==> config.mk <==
export PLATFORM = asap7
export DESIGN_NAME = i2c_target_regfile
export DESIGN_NICKNAME = d
export VERILOG_FILES = /design/src/rtl/i2c_target_pkg.sv /design/src/rtl/i2c_bus_cond_detect.sv /design/src/rtl/i2c_target_regfile.sv
export SDC_FILE = /design/constraint.sdc
export NUM_CORES = 1
export LEC_CHECK = 0
export BUFFER_PORTS_ARGS = -buffer_cell BUFx4_ASAP7_75t_R
export CAP_MARGIN = 10
export CORE_MARGIN = 1.5
export CORE_UTILIZATION = 60
export CORNER = BC
export CTS_CLUSTER_DIAMETER = 5
export CTS_CLUSTER_SIZE = 8
export DETAILED_ROUTE_END_ITERATION = 10
export MAX_ROUTING_LAYER = M5
export PLACE_DENSITY_LB_ADDON = 0.05
export SYNTH_ARGS = -nofsm -noshare
export SYNTH_HDL_FRONTEND = slang
export SYNTH_SLANG_ARGS = --single-unit
==> constraint.sdc <==
# times in ps, capacitances in fF
create_clock -name clk_i -period 962 [get_ports clk_i]
set_input_delay 96.2 -clock clk_i [delete_from_list [all_inputs] [get_ports clk_i]]
set_output_delay 96.2 -clock clk_i [all_outputs]
set_load 1 [all_outputs]
==> src/rtl/i2c_target_pkg.sv <==
// Shared types and constants for the I2C target register file.
package i2c_target_pkg;

  localparam logic ACK  = 1'b0;
  localparam logic NACK = 1'b1;

  localparam int BIT_CNT_W = 3;

  typedef enum logic [3:0] {
    IDLE     = 4'd0,
    ADDR     = 4'd1,
    ADDR_ACK = 4'd2,
    PTR      = 4'd3,
    PTR_ACK  = 4'd4,
    WR_DATA  = 4'd5,
    WR_ACK   = 4'd6,
    RD_DATA  = 4'd7,
    RD_ACK   = 4'd8,
    IGNORE   = 4'd9
  } state_e;

endpackage

==> src/rtl/i2c_bus_cond_detect.sv <==
// SCL/SDA synchronizers, SCL edge flags and START/STOP detection.
module i2c_bus_cond_detect #(
  parameter int SYNC_STAGES = 2
) (
  input  logic clk_i,
  input  logic rst_i,
  input  logic scl_i,
  input  logic sda_i,
  output logic scl_rise,
  output logic scl_fall,
  output logic sda_s,
  output logic start_det,
  output logic stop_det
);

  logic [SYNC_STAGES-1:0] scl_sync_q, scl_sync_d;
  logic [SYNC_STAGES-1:0] sda_sync_q, sda_sync_d;
  logic                   scl_prev_q, scl_prev_d;
  logic                   sda_prev_q, sda_prev_d;
  logic                   scl_s;

  assign scl_s = scl_sync_q[SYNC_STAGES-1];
  assign sda_s = sda_sync_q[SYNC_STAGES-1];

  // Shift chains and one-cycle history of the filtered lines.
  always_comb begin
    scl_sync_d = {scl_sync_q[SYNC_STAGES-2:0], scl_i};
    sda_sync_d = {sda_sync_q[SYNC_STAGES-2:0], sda_i};
    scl_prev_d = scl_s;
    sda_prev_d = sda_s;
  end

  // Reset to the idle-bus level so leaving reset creates no false edges.
  always_ff @(posedge clk_i or posedge rst_i) begin
    if (rst_i) begin
      scl_sync_q <= {SYNC_STAGES{1'b1}};
      sda_sync_q <= {SYNC_STAGES{1'b1}};
      scl_prev_q <= 1'b1;
      sda_prev_q <= 1'b1;
    end else begin
      scl_sync_q <= scl_sync_d;
      sda_sync_q <= sda_sync_d;
      scl_prev_q <= scl_prev_d;
      sda_prev_q <= sda_prev_d;
    end
  end

  assign scl_rise  = scl_s & ~scl_prev_q;
  assign scl_fall  = ~scl_s & scl_prev_q;
  // SCL must be high on both samples so an SCL edge never looks like START/STOP.
  assign start_det = scl_s & scl_prev_q & sda_prev_q & ~sda_s;
  assign stop_det  = scl_s & scl_prev_q & ~sda_prev_q & sda_s;

endmodule

==> src/rtl/i2c_target_regfile.sv <==
// I2C target with a DEPTH x 8 register file: pointer byte, then sequential
// writes or reads with auto-increment.
module i2c_target_regfile
  import i2c_target_pkg::*;
#(
  parameter logic [6:0] TARGET_ADDR = 7'h22,
  parameter int         DEPTH       = 16,
  parameter int         SYNC_STAGES = 2
) (
  input  logic                     clk_i,
  input  logic                     rst_i,
  input  logic                     scl_i,
  input  logic                     sda_i,
  output logic                     sda_oe_o,
  output logic                     busy_o,
  output logic                     wr_stb_o,
  output logic [$clog2(DEPTH)-1:0] wr_idx_o,
  output logic [7:0]               wr_data_o,
  output logic                     rd_stb_o
);

  localparam int IW = $clog2(DEPTH);

  logic scl_rise, scl_fall, sda_s, start_det, stop_det;

  i2c_bus_cond_detect #(
    .SYNC_STAGES(SYNC_STAGES)
  ) u_cond (
    .clk_i    (clk_i),
    .rst_i    (rst_i),
    .scl_i    (scl_i),
    .sda_i    (sda_i),
    .scl_rise (scl_rise),
    .scl_fall (scl_fall),
    .sda_s    (sda_s),
    .start_det(start_det),
    .stop_det (stop_det)
  );

  state_e               state_q, state_d;
  logic [BIT_CNT_W-1:0] bit_cnt_q, bit_cnt_d;
  logic [7:0]           shift_q, shift_d;
  logic [IW-1:0]        ptr_q, ptr_d;
  logic                 phase_q, phase_d;
  logic                 rw_q, rw_d;
  logic                 sda_oe_q, sda_oe_d;
  logic                 busy_q, busy_d;
  logic                 wr_stb_q, wr_stb_d;
  logic [IW-1:0]        wr_idx_q, wr_idx_d;
  logic [7:0]           wr_data_q, wr_data_d;
  logic                 rd_stb_q, rd_stb_d;
  logic [7:0]           regs_q [DEPTH];
  logic [7:0]           regs_d [DEPTH];
  logic [7:0]           rx_byte;
  logic [7:0]           rd_byte;

  assign rx_byte = {shift_q[6:0], sda_s};
  assign rd_byte = regs_q[ptr_q];

  // Next-state and output logic; ACK states use phase_q to tell the
  // ACK-drive falling edge (0) from the end-of-ninth-clock falling edge (1).
  always_comb begin
    state_d   = state_q;
    bit_cnt_d = bit_cnt_q;
    shift_d   = shift_q;
    ptr_d     = ptr_q;
    phase_d   = phase_q;
    rw_d      = rw_q;
    sda_oe_d  = sda_oe_q;
    busy_d    = busy_q;
    wr_stb_d  = 1'b0;
    wr_idx_d  = wr_idx_q;
    wr_data_d = wr_data_q;
    rd_stb_d  = 1'b0;
    regs_d    = regs_q;

    if (stop_det) begin
      state_d  = IDLE;
      busy_d   = 1'b0;
      sda_oe_d = 1'b0;
    end else if (start_det) begin
      state_d   = ADDR;
      bit_cnt_d = 3'd7;
      sda_oe_d  = 1'b0;
    end else begin
      case (state_q)
        ADDR: begin
          if (scl_rise) begin
            shift_d = rx_byte;
            if (bit_cnt_q == 3'd0) begin
              if (rx_byte[7:1] == TARGET_ADDR) begin
                state_d = ADDR_ACK;
                busy_d  = 1'b1;
                rw_d    = rx_byte[0];
                phase_d = 1'b0;
              end else begin
                state_d = IGNORE;
              end
            end else begin
              bit_cnt_d = bit_cnt_q - 3'd1;
            end
          end else begin
            bit_cnt_d = bit_cnt_q;
          end
        end

        PTR, WR_DATA: begin
          if (scl_rise) begin
            shift_d = rx_byte;
            if (bit_cnt_q == 3'd0) begin
              phase_d = 1'b0;
              if (state_q == PTR) begin
                ptr_d   = rx_byte[IW-1:0];
                state_d = PTR_ACK;
              end else begin
                regs_d[ptr_q] = rx_byte;
                wr_stb_d      = 1'b1;
                wr_idx_d      = ptr_q;
                wr_data_d     = rx_byte;
                ptr_d         = ptr_q + IW'(1);
                state_d       = WR_ACK;
              end
            end else begin
              bit_cnt_d = bit_cnt_q - 3'd1;
            end
          end else begin
            bit_cnt_d = bit_cnt_q;
          end
        end

        ADDR_ACK, PTR_ACK, WR_ACK: begin
          if (scl_fall) begin
            if (!phase_q) begin
              sda_oe_d = ~ACK;
            end else if (state_q == ADDR_ACK && rw_q) begin
              state_d   = RD_DATA;
              shift_d   = rd_byte;
              rd_stb_d  = 1'b1;
              sda_oe_d  = ~rd_byte[7];
              bit_cnt_d = 3'd7;
            end else begin
              state_d   = (state_q == ADDR_ACK) ? PTR : WR_DATA;
              sda_oe_d  = 1'b0;
              bit_cnt_d = 3'd7;
            end
          end else if (scl_rise) begin
            phase_d = 1'b1;
          end else begin
            phase_d = phase_q;
          end
        end

        RD_DATA: begin
          if (scl_rise) begin
            if (bit_cnt_q == 3'd0) begin
              state_d = RD_ACK;
              phase_d = 1'b0;
              ptr_d   = ptr_q + IW'(1);
            end else begin
              bit_cnt_d = bit_cnt_q - 3'd1;
              shift_d   = {shift_q[6:0], 1'b0};
            end
          end else if (scl_fall) begin
            sda_oe_d = ~shift_q[7];
          end else begin
            sda_oe_d = sda_oe_q;
          end
        end

        RD_ACK: begin
          if (scl_fall) begin
            if (!phase_q) begin
              sda_oe_d = 1'b0;
            end else begin
              state_d   = RD_DATA;
              shift_d   = rd_byte;
              rd_stb_d  = 1'b1;
              sda_oe_d  = ~rd_byte[7];
              bit_cnt_d = 3'd7;
            end
          end else if (scl_rise) begin
            if (sda_s == NACK) begin
              state_d = IGNORE;
            end else begin
              phase_d = 1'b1;
            end
          end else begin
            phase_d = phase_q;
          end
        end

        IDLE, IGNORE: begin
          sda_oe_d = 1'b0;
        end

        default: begin
          state_d  = IDLE;
          sda_oe_d = 1'b0;
        end
      endcase
    end
  end

  // State and register file; async reset releases SDA immediately.
  always_ff @(posedge clk_i or posedge rst_i) begin
    if (rst_i) begin
      state_q   <= IDLE;
      bit_cnt_q <= 3'd7;
      shift_q   <= 8'h00;
      ptr_q     <= '0;
      phase_q   <= 1'b0;
      rw_q      <= 1'b0;
      sda_oe_q  <= 1'b0;
      busy_q    <= 1'b0;
      wr_stb_q  <= 1'b0;
      wr_idx_q  <= '0;
      wr_data_q <= 8'h00;
      rd_stb_q  <= 1'b0;
      for (int i = 0; i < DEPTH; i++) begin
        regs_q[i] <= 8'h00;
      end
    end else begin
      state_q   <= state_d;
      bit_cnt_q <= bit_cnt_d;
      shift_q   <= shift_d;
      ptr_q     <= ptr_d;
      phase_q   <= phase_d;
      rw_q      <= rw_d;
      sda_oe_q  <= sda_oe_d;
      busy_q    <= busy_d;
      wr_stb_q  <= wr_stb_d;
      wr_idx_q  <= wr_idx_d;
      wr_data_q <= wr_data_d;
      rd_stb_q  <= rd_stb_d;
      regs_q    <= regs_d;
    end
  end

  assign sda_oe_o  = sda_oe_q;
  assign busy_o    = busy_q;
  assign wr_stb_o  = wr_stb_q;
  assign wr_idx_o  = wr_idx_q;
  assign wr_data_o = wr_data_q;
  assign rd_stb_o  = rd_stb_q;

endmodule

==> asap7_excerpts/config.mk <==
# From asap7/config.mk (excerpt)
# A value set with ?= is a default, which the design's own settings replace.
export DONT_USE_CELLS          = *x1p*_ASAP7* *xp*_ASAP7*
export DONT_USE_CELLS          += SDF* ICG*
export PLACE_DENSITY ?= 0.60
export MIN_ROUTING_LAYER       ?= M2
export MIN_CLK_ROUTING_LAYER   ?= M4
export MAX_ROUTING_LAYER       ?= M7
==> asap7_excerpts/tech.lef <==
# From asap7/lef/asap7_tech_1x_201209.lef (excerpt)
LAYER M2
  TYPE ROUTING ;
  DIRECTION HORIZONTAL ;
  WIDTH 0.018 ;
  PITCH 0.045 0.036 ;
END M2
LAYER M3
  TYPE ROUTING ;
  DIRECTION VERTICAL ;
  PITCH 0.036 ;
  WIDTH 0.018 ;
END M3
LAYER M4
  TYPE ROUTING ;
  DIRECTION HORIZONTAL ;
  PITCH 0.048 ;
  WIDTH 0.024 ;
END M4
LAYER M5
  TYPE ROUTING ;
  DIRECTION VERTICAL ;
  PITCH 0.048 ;
  WIDTH 0.024 ;
END M5
LAYER M6
  TYPE ROUTING ;
  DIRECTION HORIZONTAL ;
  PITCH 0.064 ;
  WIDTH 0.032 ;
END M6
LAYER M7
  TYPE ROUTING ;
  DIRECTION VERTICAL ;
  PITCH 0.064 ;
  WIDTH 0.032 ;
  TYPE ROUTING ;
  DIRECTION VERTICAL ;
END M7
# From asap7/lef/asap7sc7p5t_28_R_1x_220121a.lef (excerpt)
SITE asap7sc7p5t
  CLASS CORE ;
  SIZE 0.054 BY 0.270 ;
END asap7sc7p5t
==> asap7_excerpts/setRC.tcl <==
# From asap7/setRC.tcl (excerpt)
# Resistance in kohm and capacitance in fF, per um of wire. Final timing uses extracted values instead.
set_layer_rc -layer M2 -resistance 4.62311E-02 -capacitance 1.84542E-01
set_layer_rc -layer M3 -resistance 3.63251E-02 -capacitance 1.53955E-01
set_layer_rc -layer M4 -resistance 2.03083E-02 -capacitance 1.89434E-01
set_layer_rc -layer M5 -resistance 1.93005E-02 -capacitance 1.71593E-01
set_layer_rc -layer M6 -resistance 1.18619E-02 -capacitance 1.76146E-01
set_layer_rc -layer M7 -resistance 1.25311E-02 -capacitance 1.47030E-01
set_wire_rc -signal -resistance 3.23151E-02 -capacitance 1.73323E-01
set_wire_rc -clock -resistance 5.13971E-02 -capacitance 1.44549E-01
==> asap7_excerpts/cells.lib <==
/* Parts of the Liberty data used for synthesis and timing (excerpt, values as in the source). It
   holds, for a selection of cell families, the type with the most total area after synthesis. Some
   cells of the worst setup path after synthesis are included. Some of that path's arcs have their
   delay table, with only the index points near the path's slews and loads. Where several tables fit
   an arc's edges, the slowest sets its delay; tables that set no delay on this path are left out.
   The other tables are samples, cut to their first index points. All files have the units and
   conditions of the first. Everything else is left out. */
/* asap7/lib/NLDM/asap7sc7p5t_INVBUF_RVT_FF_nldm_220122.lib.gz */
library (asap7sc7p5t_INVBUF_RVT_FF_nldm_211120) {
  delay_model : table_lookup;
  capacitive_load_unit (1,ff);
  leakage_power_unit : "1pW";
  time_unit : "1ps";
  voltage_unit : "1V";
  nom_temperature : 0;
  nom_voltage : 0.77;
  operating_conditions (PVT_0P77V_0C) {
    process : 1;
    temperature : 0;
    voltage : 0.77;
  }
  lu_table_template (delay_template_7x7_x1) {
    variable_1 : input_net_transition;
    variable_2 : total_output_net_capacitance;
  }
  cell (BUFx6f_ASAP7_75t_R) {
    area : 0.1458;
    pin (Y) {
      direction : output;
      function : "A";
      timing () {
        related_pin : "A";
        timing_sense : positive_unate;
        timing_type : combinational;
        cell_fall (delay_template_7x7_x1) {
          index_1 ("5, 10, 20, 40");
          index_2 ("5.76, 11.52, 23.04");
          values ( \
            "13.293, 16.0337, 20.8956", \
            "14.9841, 17.745, 22.5971", \
            "18.0847, 20.795, 25.6444", \
            "22.59, 25.426, 30.38" \
          );
        }
      }
    }
    pin (A) {
      direction : input;
      capacitance : 1.33316;
    }
  }
}
/* asap7/lib/NLDM/asap7sc7p5t_OA_RVT_FF_nldm_211120.lib.gz */
library (asap7sc7p5t_OA_RVT_FF_nldm_211120) {
  lu_table_template (delay_template_7x7_x1) {
    variable_1 : input_net_transition;
    variable_2 : total_output_net_capacitance;
  }
  cell (OA21x2_ASAP7_75t_R) {
    area : 0.10206;
    leakage_power () {
      value : 118.393;
    }
    pin (Y) {
      direction : output;
      function : "(A1 * B) + (A2 * B)";
      timing () {
        related_pin : "B";
        timing_sense : positive_unate;
        timing_type : combinational;
        when : "(A1 * !A2)";
        cell_rise (delay_template_7x7_x1) {
          index_1 ("10, 20");
          index_2 ("1.44, 2.88");
          values ( \
            "17.1387, 19.688", \
            "18.9316, 21.4773" \
          );
        }
      }
    }
    pin (A1) {
      direction : input;
      capacitance : 0.618357;
    }
    pin (A2) {
      direction : input;
      capacitance : 0.64849;
    }
    pin (B) {
      direction : input;
      capacitance : 0.636321;
    }
  }
}
/* asap7/lib/NLDM/asap7sc7p5t_SIMPLE_RVT_FF_nldm_211120.lib.gz */
library (asap7sc7p5t_SIMPLE_RVT_FF_nldm_250407) {
  lu_table_template (delay_template_7x7) {
    variable_1 : input_net_transition;
    variable_2 : total_output_net_capacitance;
  }
  power_lut_template (power_template_7x7) {
    variable_1 : input_transition_time;
    variable_2 : total_output_net_capacitance;
  }
  cell (AND3x4_ASAP7_75t_R) {
    area : 0.20412;
    pin (Y) {
      direction : output;
      function : "(A * B * C)";
      timing () {
        related_pin : "C";
        timing_sense : positive_unate;
        timing_type : combinational;
        cell_rise (delay_template_7x7) {
          index_1 ("10, 20");
          index_2 ("2.88, 5.76");
          values ( \
            "21.6579, 24.6117", \
            "23.0752, 26.0258" \
          );
        }
      }
    }
    pin (A) {
      direction : input;
      capacitance : 1.08526;
    }
    pin (B) {
      direction : input;
      capacitance : 1.04071;
    }
    pin (C) {
      direction : input;
      capacitance : 1.07619;
    }
  }
  cell (NAND2x1_ASAP7_75t_R) {
    area : 0.08748;
    cell_leakage_power : 73.0228;
    leakage_power () {
      value : 73.0228;
    }
    pin (Y) {
      direction : output;
      function : "(!A) + (!B)";
      internal_power () {
        related_pin : "B";
        rise_power (power_template_7x7) {
          index_1 ("5, 10, 20");
          index_2 ("0.72, 1.44");
          values ( \
            "0.258992, 0.283162", \
            "0.236216, 0.257186", \
            "0.228164, 0.240709" \
          );
        }
      }
    }
    pin (A) {
      direction : input;
      capacitance : 1.07898;
    }
    pin (B) {
      direction : input;
      capacitance : 1.08055;
    }
  }
  cell (NAND2x2_ASAP7_75t_R) {
    area : 0.1458;
    pin (Y) {
      direction : output;
      function : "(!A) + (!B)";
      timing () {
        related_pin : "A";
        timing_sense : negative_unate;
        timing_type : combinational;
        cell_fall (delay_template_7x7) {
          index_1 ("10, 20, 40");
          index_2 ("2.88, 5.76, 11.52, 23.04");
          values ( \
            "8.15721, 11.1602, 17.0432, 28.7303", \
            "9.50071, 12.9205, 19.0294, 30.757", \
            "11.3247, 15.4334, 22.4071, 34.7201" \
          );
        }
      }
    }
    pin (A) {
      direction : input;
      capacitance : 2.09909;
    }
    pin (B) {
      direction : input;
      capacitance : 2.22176;
    }
  }
}
/* asap7/lib/NLDM/asap7sc7p5t_SEQ_RVT_FF_nldm_220123.lib */
library (asap7sc7p5t_SEQ_RVT_FF_nldm_220123) {
  power_lut_template (passive_power_template_7x1) {
    variable_1 : input_transition_time;
  }
  cell (DFFASRHQNx1_ASAP7_75t_R) {
    area : 0.37908;
    leakage_power () {
      value : 190.671;
    }
    pin (QN) {
      direction : output;
      function : "IQN";
    }
    pin (CLK) {
      direction : input;
      capacitance : 0.503152;
      internal_power () {
        when : "(!D * !RESETN * !SETN * !QN)";
        rise_power (passive_power_template_7x1) {
          index_1 ("5, 10");
          values ( \
            "0.3345, 0.32966" \
          );
        }
      }
    }
    pin (D) {
      direction : input;
      capacitance : 0.623429;
    }
    pin (RESETN) {
      direction : input;
      capacitance : 0.802909;
    }
    pin (SETN) {
      direction : input;
      capacitance : 1.16446;
    }
    ff (IQN,IQNN) {
      clear : "!SETN";
      clocked_on : "CLK";
      next_state : "!D";
      preset : "!RESETN";
    }
  }
}
# Word-level counts from Yosys, hierarchy flattened
# Cells that the tools add are included.
[totals]
register_bits = 171
latch_bits = 0
mem_bits_rw = 0
romBits = 0
output_inout_bits = 16
elab_cells = 220
memories = 0
[classes]
n_addsub = 2
mul = 0
div_mod_pow = 0
order_cmp = 2
n_eq_ne = 52
shifts = 0
muxes = 87
bitwise = 17
reduce_logical = 28
[ops]
columns = ["operator", "n"]
rows = [
  ["$bwmux 128", 1],
  ["$mux 8", 11],
  ["$mux 4", 20],
  ["$ne 4x4->1 const B", 11],
  ["$mux 1", 38],
  ["$ne 2x2->1 const B", 18],
  ["$bmux 8 s4", 1],
  ["$demux 8 s4", 1],
  ["$pmux 8 s4", 1],
  ["$pmux 4 s6", 1],
  ["$mux 3", 7],
  ["$reduce_and 6->1", 3],
  ["$eq 4x3->1 const B", 4],
  ["$reduce_and 13->1", 1],
  ["$ne 3x1->1 const B", 4],
  ["$reduce_and 12->1", 1],
  ["$reduce_and 11->1", 1],
  ["$ne 5x5->1 const B", 2],
  ["$reduce_and 5->1", 2],
  ["$reduce_bool 2->1", 5],
  ["$not 1->1", 9],
  ["$reduce_or 3->1", 3],
  ["$eq 4x2->1 const B", 2],
  ["$eq 4x4->1 const B", 2],
  ["24 further kinds", 39],
]

# Depth between registers and ports, before layout
[logic_depth]
word_depth = 11
ltp_mapped = 10

# Modules after synthesis
# Synthesis repeated with hierarchy kept, for this count alone.
[unflattened]
hier_cells = 920
hier_area_um2 = 137.314
[modules_own_cells]
columns = ["mod", "instances", "cells_per_inst", "area_per_inst_um2", "seq_area_each_um2"]
rows = [
  ["i2c_target_regfile", 1, 902, 134.238, 62.548],
  ["i2c_bus_cond_detect", 1, 18, 3.076, 2.274],
]

# Worst setup path after synthesis
# No wires, ideal clock.
[synth_path]
kind = "reg2reg"
from = "register bit_cnt_q[0]"
to = "register regs_q[96] (netlist bit)"
setup_time_ps = 14.7
arrival_ps = 217.0
path_slack_ps = 730.4
path_stages_with_launch = 11
cell_sequence = "DFFASRHQNx1 > BUFx4f > AND3x1 > AND3x4 > NAND2x2 > BUFx6f > OR4x1 > BUFx6f > BUFx12f > NAND2x1 > OA21x2"
[synth_between]
elab_chain_cells = 2
[synth_lines]
columns = ["element", "line", "rtl"]
rows = [
  ["start, declared", "i2c_target_regfile.sv:41", "logic [BIT_CNT_W-1:0] bit_cnt_q, bit_cnt_d;"],
  ["start signal, assigned", "i2c_target_regfile.sv:224", "bit_cnt_q <= bit_cnt_d;"],
  ["$logic_not 3->1", "i2c_target_regfile.sv:110", "if (bit_cnt_q == 3'd0) begin"],
  ["$reduce_and 6->1 (no source line)", "n/a", ""],
  ["end signal, assigned", "i2c_target_regfile.sv:235", "regs_q <= regs_d;"],
  ["end, declared", "i2c_target_regfile.sv:52", "logic [7:0] regs_q [DEPTH];"],
]
# No other way between the ends.
# A chain may end at the register's enable or synchronous reset.

# Worst setup path in the final report
[layout_path]
from = "register ptr_q[0]"
to = "register regs_q[112] (netlist bit)"
[layout_between]
elab_chain_cells = 6
word_cells_on_any_way = 7
cone_classes = "order compare: 2; mux: 3; bitwise: 1; reduce/logical: 1"
[layout_lines]
columns = ["element", "line", "rtl"]
rows = [
  ["start, declared", "i2c_target_regfile.sv:43", "logic [IW-1:0] ptr_q, ptr_d;"],
  ["start signal, assigned", "i2c_target_regfile.sv:226", "ptr_q <= ptr_d;"],
  ["$not 4->5 (not written as such) (*)", "i2c_target_regfile.sv:116", "regs_d[ptr_q] = rx_byte;"],
  ["$ge 5x5->1 (not written as such) or $lt 5x1->1 (tied branches)", "i2c_target_regfile.sv:116", ""],
  ["$logic_and 1x1->1 (not written as such)", "i2c_target_regfile.sv:116", ""],
  ["$mux 8 (not written as such)", "i2c_target_regfile.sv:116", ""],
  ["$demux 8 s4 (*)", "i2c_target_regfile.sv:116", ""],
  ["$bwmux 128 (*)", "i2c_target_regfile.sv:116", ""],
]
# Mark *: on every way between the ends. The rest lies on a longest branch, timed or not.

# Use of the excerpt's cells after synthesis
[synth_cell_usage]
columns = ["cell", "n", "total_area_um2"]
rows = [
  ["DFFASRHQNx1", 171, 64.823],
  ["NAND2x1", 198, 17.321],
  ["OA21x2", 158, 16.125],
  ["BUFx6f", 8, 1.166],
  ["AND3x4", 1, 0.204],
  ["NAND2x2", 1, 0.146],
  ["other types (30)", 439, 39.074],
  ["all cells", 976, 138.860],
]

# Slew, load and delay along the worst setup path after synthesis
# No wires, ideal clock.
[synth_path_start]
kind = "reg2reg"
launch_clock_arrival_ps = 0.0
[synth_arcs]
columns = ["cell", "pins", "edges", "input_transition_ps", "output_load_fF", "arc_delay_ps"]
rows = [
  ["DFFASRHQNx1", "CLK -> QN", "rise -> rise", 0.0, 1.09, 37.2],
  ["BUFx4f", "A -> Y", "rise -> rise", 16.0, 6.41, 18.2],
  ["AND3x1", "C -> Y", "rise -> rise", 12.9, 1.61, 21.3],
  ["AND3x4", "C -> Y", "rise -> rise", 14.6, 5.02, 24.5],
  ["NAND2x2", "A -> Y", "rise -> fall", 13.9, 6.90, 13.0],
  ["BUFx6f", "A -> Y", "fall -> fall", 21.4, 6.91, 18.9],
  ["OR4x1", "D -> Y", "fall -> fall", 9.7, 1.33, 28.7],
  ["BUFx6f", "A -> Y", "fall -> fall", 13.1, 9.08, 17.5],
  ["BUFx12f", "A -> Y", "fall -> fall", 11.2, 7.35, 14.7],
  ["NAND2x1", "B -> Y", "fall -> rise", 7.3, 0.64, 6.7],
  ["OA21x2", "B -> Y", "rise -> rise", 12.5, 0.62, 16.1],
]
[synth_path_end]
arrival_ps = 217.0
required_ps = 947.3
path_slack_ps = 730.4

==> impl_metrics.env <==
export IMPL_ir_worst_vdd_uv=2037
export IMPL_ant_nets=0
export IMPL_cp_arrival_ps=421
export IMPL_first_pass_iters=4
export IMPL_synth_seq_area_share_pct=46.68
export IMPL_cts_resized_gates=0
export IMPL_fin_crit_ps=373.3
export IMPL_hp_class="flop to flop"
export IMPL_vias=9339
export IMPL_drt_wirelength_per_cell_um=2.262
export IMPL_num_antenna_cells=0
export IMPL_die_w_um=18.21
export IMPL_cp_top_family="flip-flops"
export IMPL_path_cells="INVx1, NAND2x1, OR3x1, OA21x2"
export IMPL_hold_violations=0
export IMPL_slowest_stage="DFFASRHQNx1"
export IMPL_drc_errors=0
export IMPL_grt_pass1_wl_um=4357
export IMPL_finalCritPeriodShare_pct=38.80
export IMPL_insertion_delay_ps=66
export IMPL_first_iter_violations=199
export IMPL_vias_per_cell=7.636
export IMPL_die_area_um2=331.7
export IMPL_power_per_cell_area_mw_per_mm2=4182
export IMPL_leakagePower_nw=75.67
export IMPL_dp_slack_ps=599.9
export IMPL_first_global_vias=8038
export IMPL_maxSlewViolCount=0
export IMPL_fin_util_pct=66.49
export IMPL_critPathKind="flop to flop"
export IMPL_row_count=55
export IMPL_core_region_area_um2=225.3
export IMPL_track_usage_pct=13.48
export IMPL_start_util_pct=61.62
export IMPL_ctsHoldBuffers=0
export IMPL_yosys_warnings=1
export IMPL_required_ps=1010
export IMPL_dp_hpwl_um=1746
export IMPL_drive_above_1_share_pct=27.13
export IMPL_finalHoldWorstSlack_ps=31.33
export IMPL_max_clock_freq_mhz=2679
export IMPL_outcome="finished clean"
export IMPL_io_buffers=19
export IMPL_synth_area_um2=138.9
export IMPL_dpl_cell_area_um2=143.6
export IMPL_wl_um=2766
export IMPL_tns_ps=0
export IMPL_worstSetupEndpointType="flop"
export IMPL_cts_inserted_buffers=17
export IMPL_crit_fanout=36
export IMPL_max_stage_delay_ps=117
export IMPL_cp_start_kind="flop"
export IMPL_worst_slack_ps=588.7
export IMPL_rsz0062_at_grt="no"
export IMPL_clock_sinks=171
export IMPL_synthCells=976
export IMPL_grt_ovfl_total=0
export IMPL_synth_cell_types=36
export IMPL_avgSynthCellArea_um2=0.1423
export IMPL_post_cts_repair_setup_buffers=0
export IMPL_cts_tree="built"
export IMPL_nets=1104
export IMPL_grt_max_degree=126
export IMPL_root_buffer="BUFx4"
export IMPL_h_tree_depth=4
export IMPL_worst_pin_slew_ps=279.1
export IMPL_postLayoutCellArea_um2=149.8
export IMPL_critPathBufInv=1
export IMPL_max_slew_margin_pct=12.80
export IMPL_area_growth_pct=7.896
export IMPL_path_clk_slew_ps=14
export IMPL_ios=20
export IMPL_skew_ps=6.001
export IMPL_setup_viol=0
export IMPL_ys_ff_latch=171
export IMPL_cts_buffer_depth=2
export IMPL_chipHeight_um=18.21
export IMPL_cap_violations=0
export IMPL_gp_congestion=0.6435
[final cells by class]
| type | count | area [um2] |
|---|---|---|
| tie | 171 | 7.480 |
| tap | 110 | 3.208 |
| timing repair buffer | 21 | 2.231 |
| clock inverter | 11 | 1.997 |
| multi-input combinational | 618 | 61.35 |
| fill | 1196 | 75.51 |
| clock buffer | 21 | 4.243 |
| inverter | 100 | 4.491 |
| sequential | 171 | 64.82 |
[cell usage after synthesis (all sizes together)]
| cell | instances | area share (%) |
|---|---|---|
| NAND2 | 199 | 13 |
| DFFASRHQN | 171 | 47 |
| OA21 | 158 | 12 |
| INV | 100 | 3.2 |
| BUF | 86 | 5.9 |
| OA211 | 55 | 4.6 |
| OR3 | 30 | 1.9 |
| AO21 | 25 | 1.6 |
| AND3 | 19 | 1.3 |
| AOI21 | 17 | 1.4 |
| OAI21 | 17 | 1.4 |
| OR4 | 17 | 1.2 |
| OR2 | 13 | 0.82 |
| AO22 | 12 | 1.1 |
| NOR2 | 12 | 0.76 |
| AND4 | 11 | 0.82 |
| AND2 | 10 | 0.63 |
| AO221 | 7 | 0.73 |
| AO32 | 5 | 0.42 |
| AOI22 | 3 | 0.31 |
| NAND3 | 2 | 0.23 |
| XNOR2 | 2 | 0.23 |
| AO222 | 1 | 0.13 |
| NOR3 | 1 | 0.12 |
| OA33 | 1 | 0.10 |
| OR5 | 1 | 0.084 |
| TIEHI | 1 | 0.031 |
[cells in the final DEF (no fill, tap or decap), types with 3 or more instances in the layout]
| cell | instances |
|---|---|
| BUFx10 | 16 |
| TIEHIx1 | 171 |
| AOI22x1 | 3 |
| INVx5 | 5 |
| BUFx12 | 3 |
| AO21x1 | 25 |
| NOR2x1 | 12 |
| AND4x1 | 10 |
| AND2x2 | 10 |
| BUFx4 | 20 |
| AOI21x1 | 17 |
| INVx2 | 4 |
| OR4x1 | 17 |
| OA211x2 | 55 |
| DFFASRHQNx1 | 171 |
| INVx3 | 4 |
| NAND2x1 | 198 |
| OA21x2 | 158 |
| OR2x2 | 13 |
| AO221x1 | 7 |
| AND3x1 | 18 |
| OR3x1 | 30 |
| INVx1 | 94 |
| AO32x1 | 5 |
| OAI21x1 | 17 |
| AO22x1 | 12 |
[cells by family (layout without fill, tap and decap cells)]
| group | count (synthesis) | after routing | synth area share (%) |
|---|---|---|---|
| and+or+nand+nor | 315 | 315 | 20.45 |
| buffers and inverters | 186 | 153 | 9.103 |
| AOI/OAI and AO/OA | 301 | 301 | 23.50 |
| xor gates and xnor gates | 2 | 2 | 0.2310 |
| DFF | 171 | 171 | 46.68 |
| other | 1 | 171 | 0.03150 |
[path summary, 6_finish.rpt]
kind,startpoint,endpoint,slack [ps],depth (start not counted)
hold reg to reg,u_cond.scl_sync_q[0],u_cond.scl_sync_q[1],31,1
setup / recovery,ptr_q[0],regs_q[112],589,4
setup reg to reg,ptr_q[0],regs_q[112],589,4
max in group asynchronous,rst_i,regs_q[98],769,3
min in group asynchronous,rst_i,regs_q[83],63,2
hold / removal,u_cond.scl_sync_q[0],u_cond.scl_sync_q[1],31,1
[layer usage]
metal / GRT usage (%) / share of wire [%] / up-vias / routed length [um]
M3: 20.88 / 50 / 661 / 1386
M1: - / - / 3341 / -
M4: 2.229 / 10 / 41 / 286
M7: - / 0 / - / 0
M6: - / 0 / 0 / 0
M2: 25.93 / 38 / 5296 / 1061
M5: 1.547 / 1.1 / 0 / 31
[sequential cells by signal, summed over array words and instances (netlist names)]
register / count
shift_q: 8
wr_data_o: 8
wr_stb_o: 1
u_cond.scl_sync_q: 2
regs_q: 128
u_cond.sda_sync_q: 2
phase_q: 1
state_q: 4
ptr_q: 4
bit_cnt_q: 3
sda_oe_o: 1
u_cond.scl_prev_q: 1
u_cond.sda_prev_q: 1
rd_stb_o: 1
busy_o: 1
rw_q: 1
wr_idx_o: 4
[per-stage QoR]
stage / cells / total power [mW]
final: 1223 / 0.6265
after global routing: 1223 / 0.6430
after CTS: 1223 / 0.6251
after detailed placement: 1191 / 0.3798
after global placement: 1191 / 0.3797
after floorplan: 1146 / 0.3595
[power by group]
group          internal (mW)  switching [mW]  total (mW)
Combinational         0.0614           0.116       0.177
Sequential             0.178          0.0232       0.201
Clock                  0.133           0.115       0.248
Note: power is estimated with default switching activity, not from simulation.
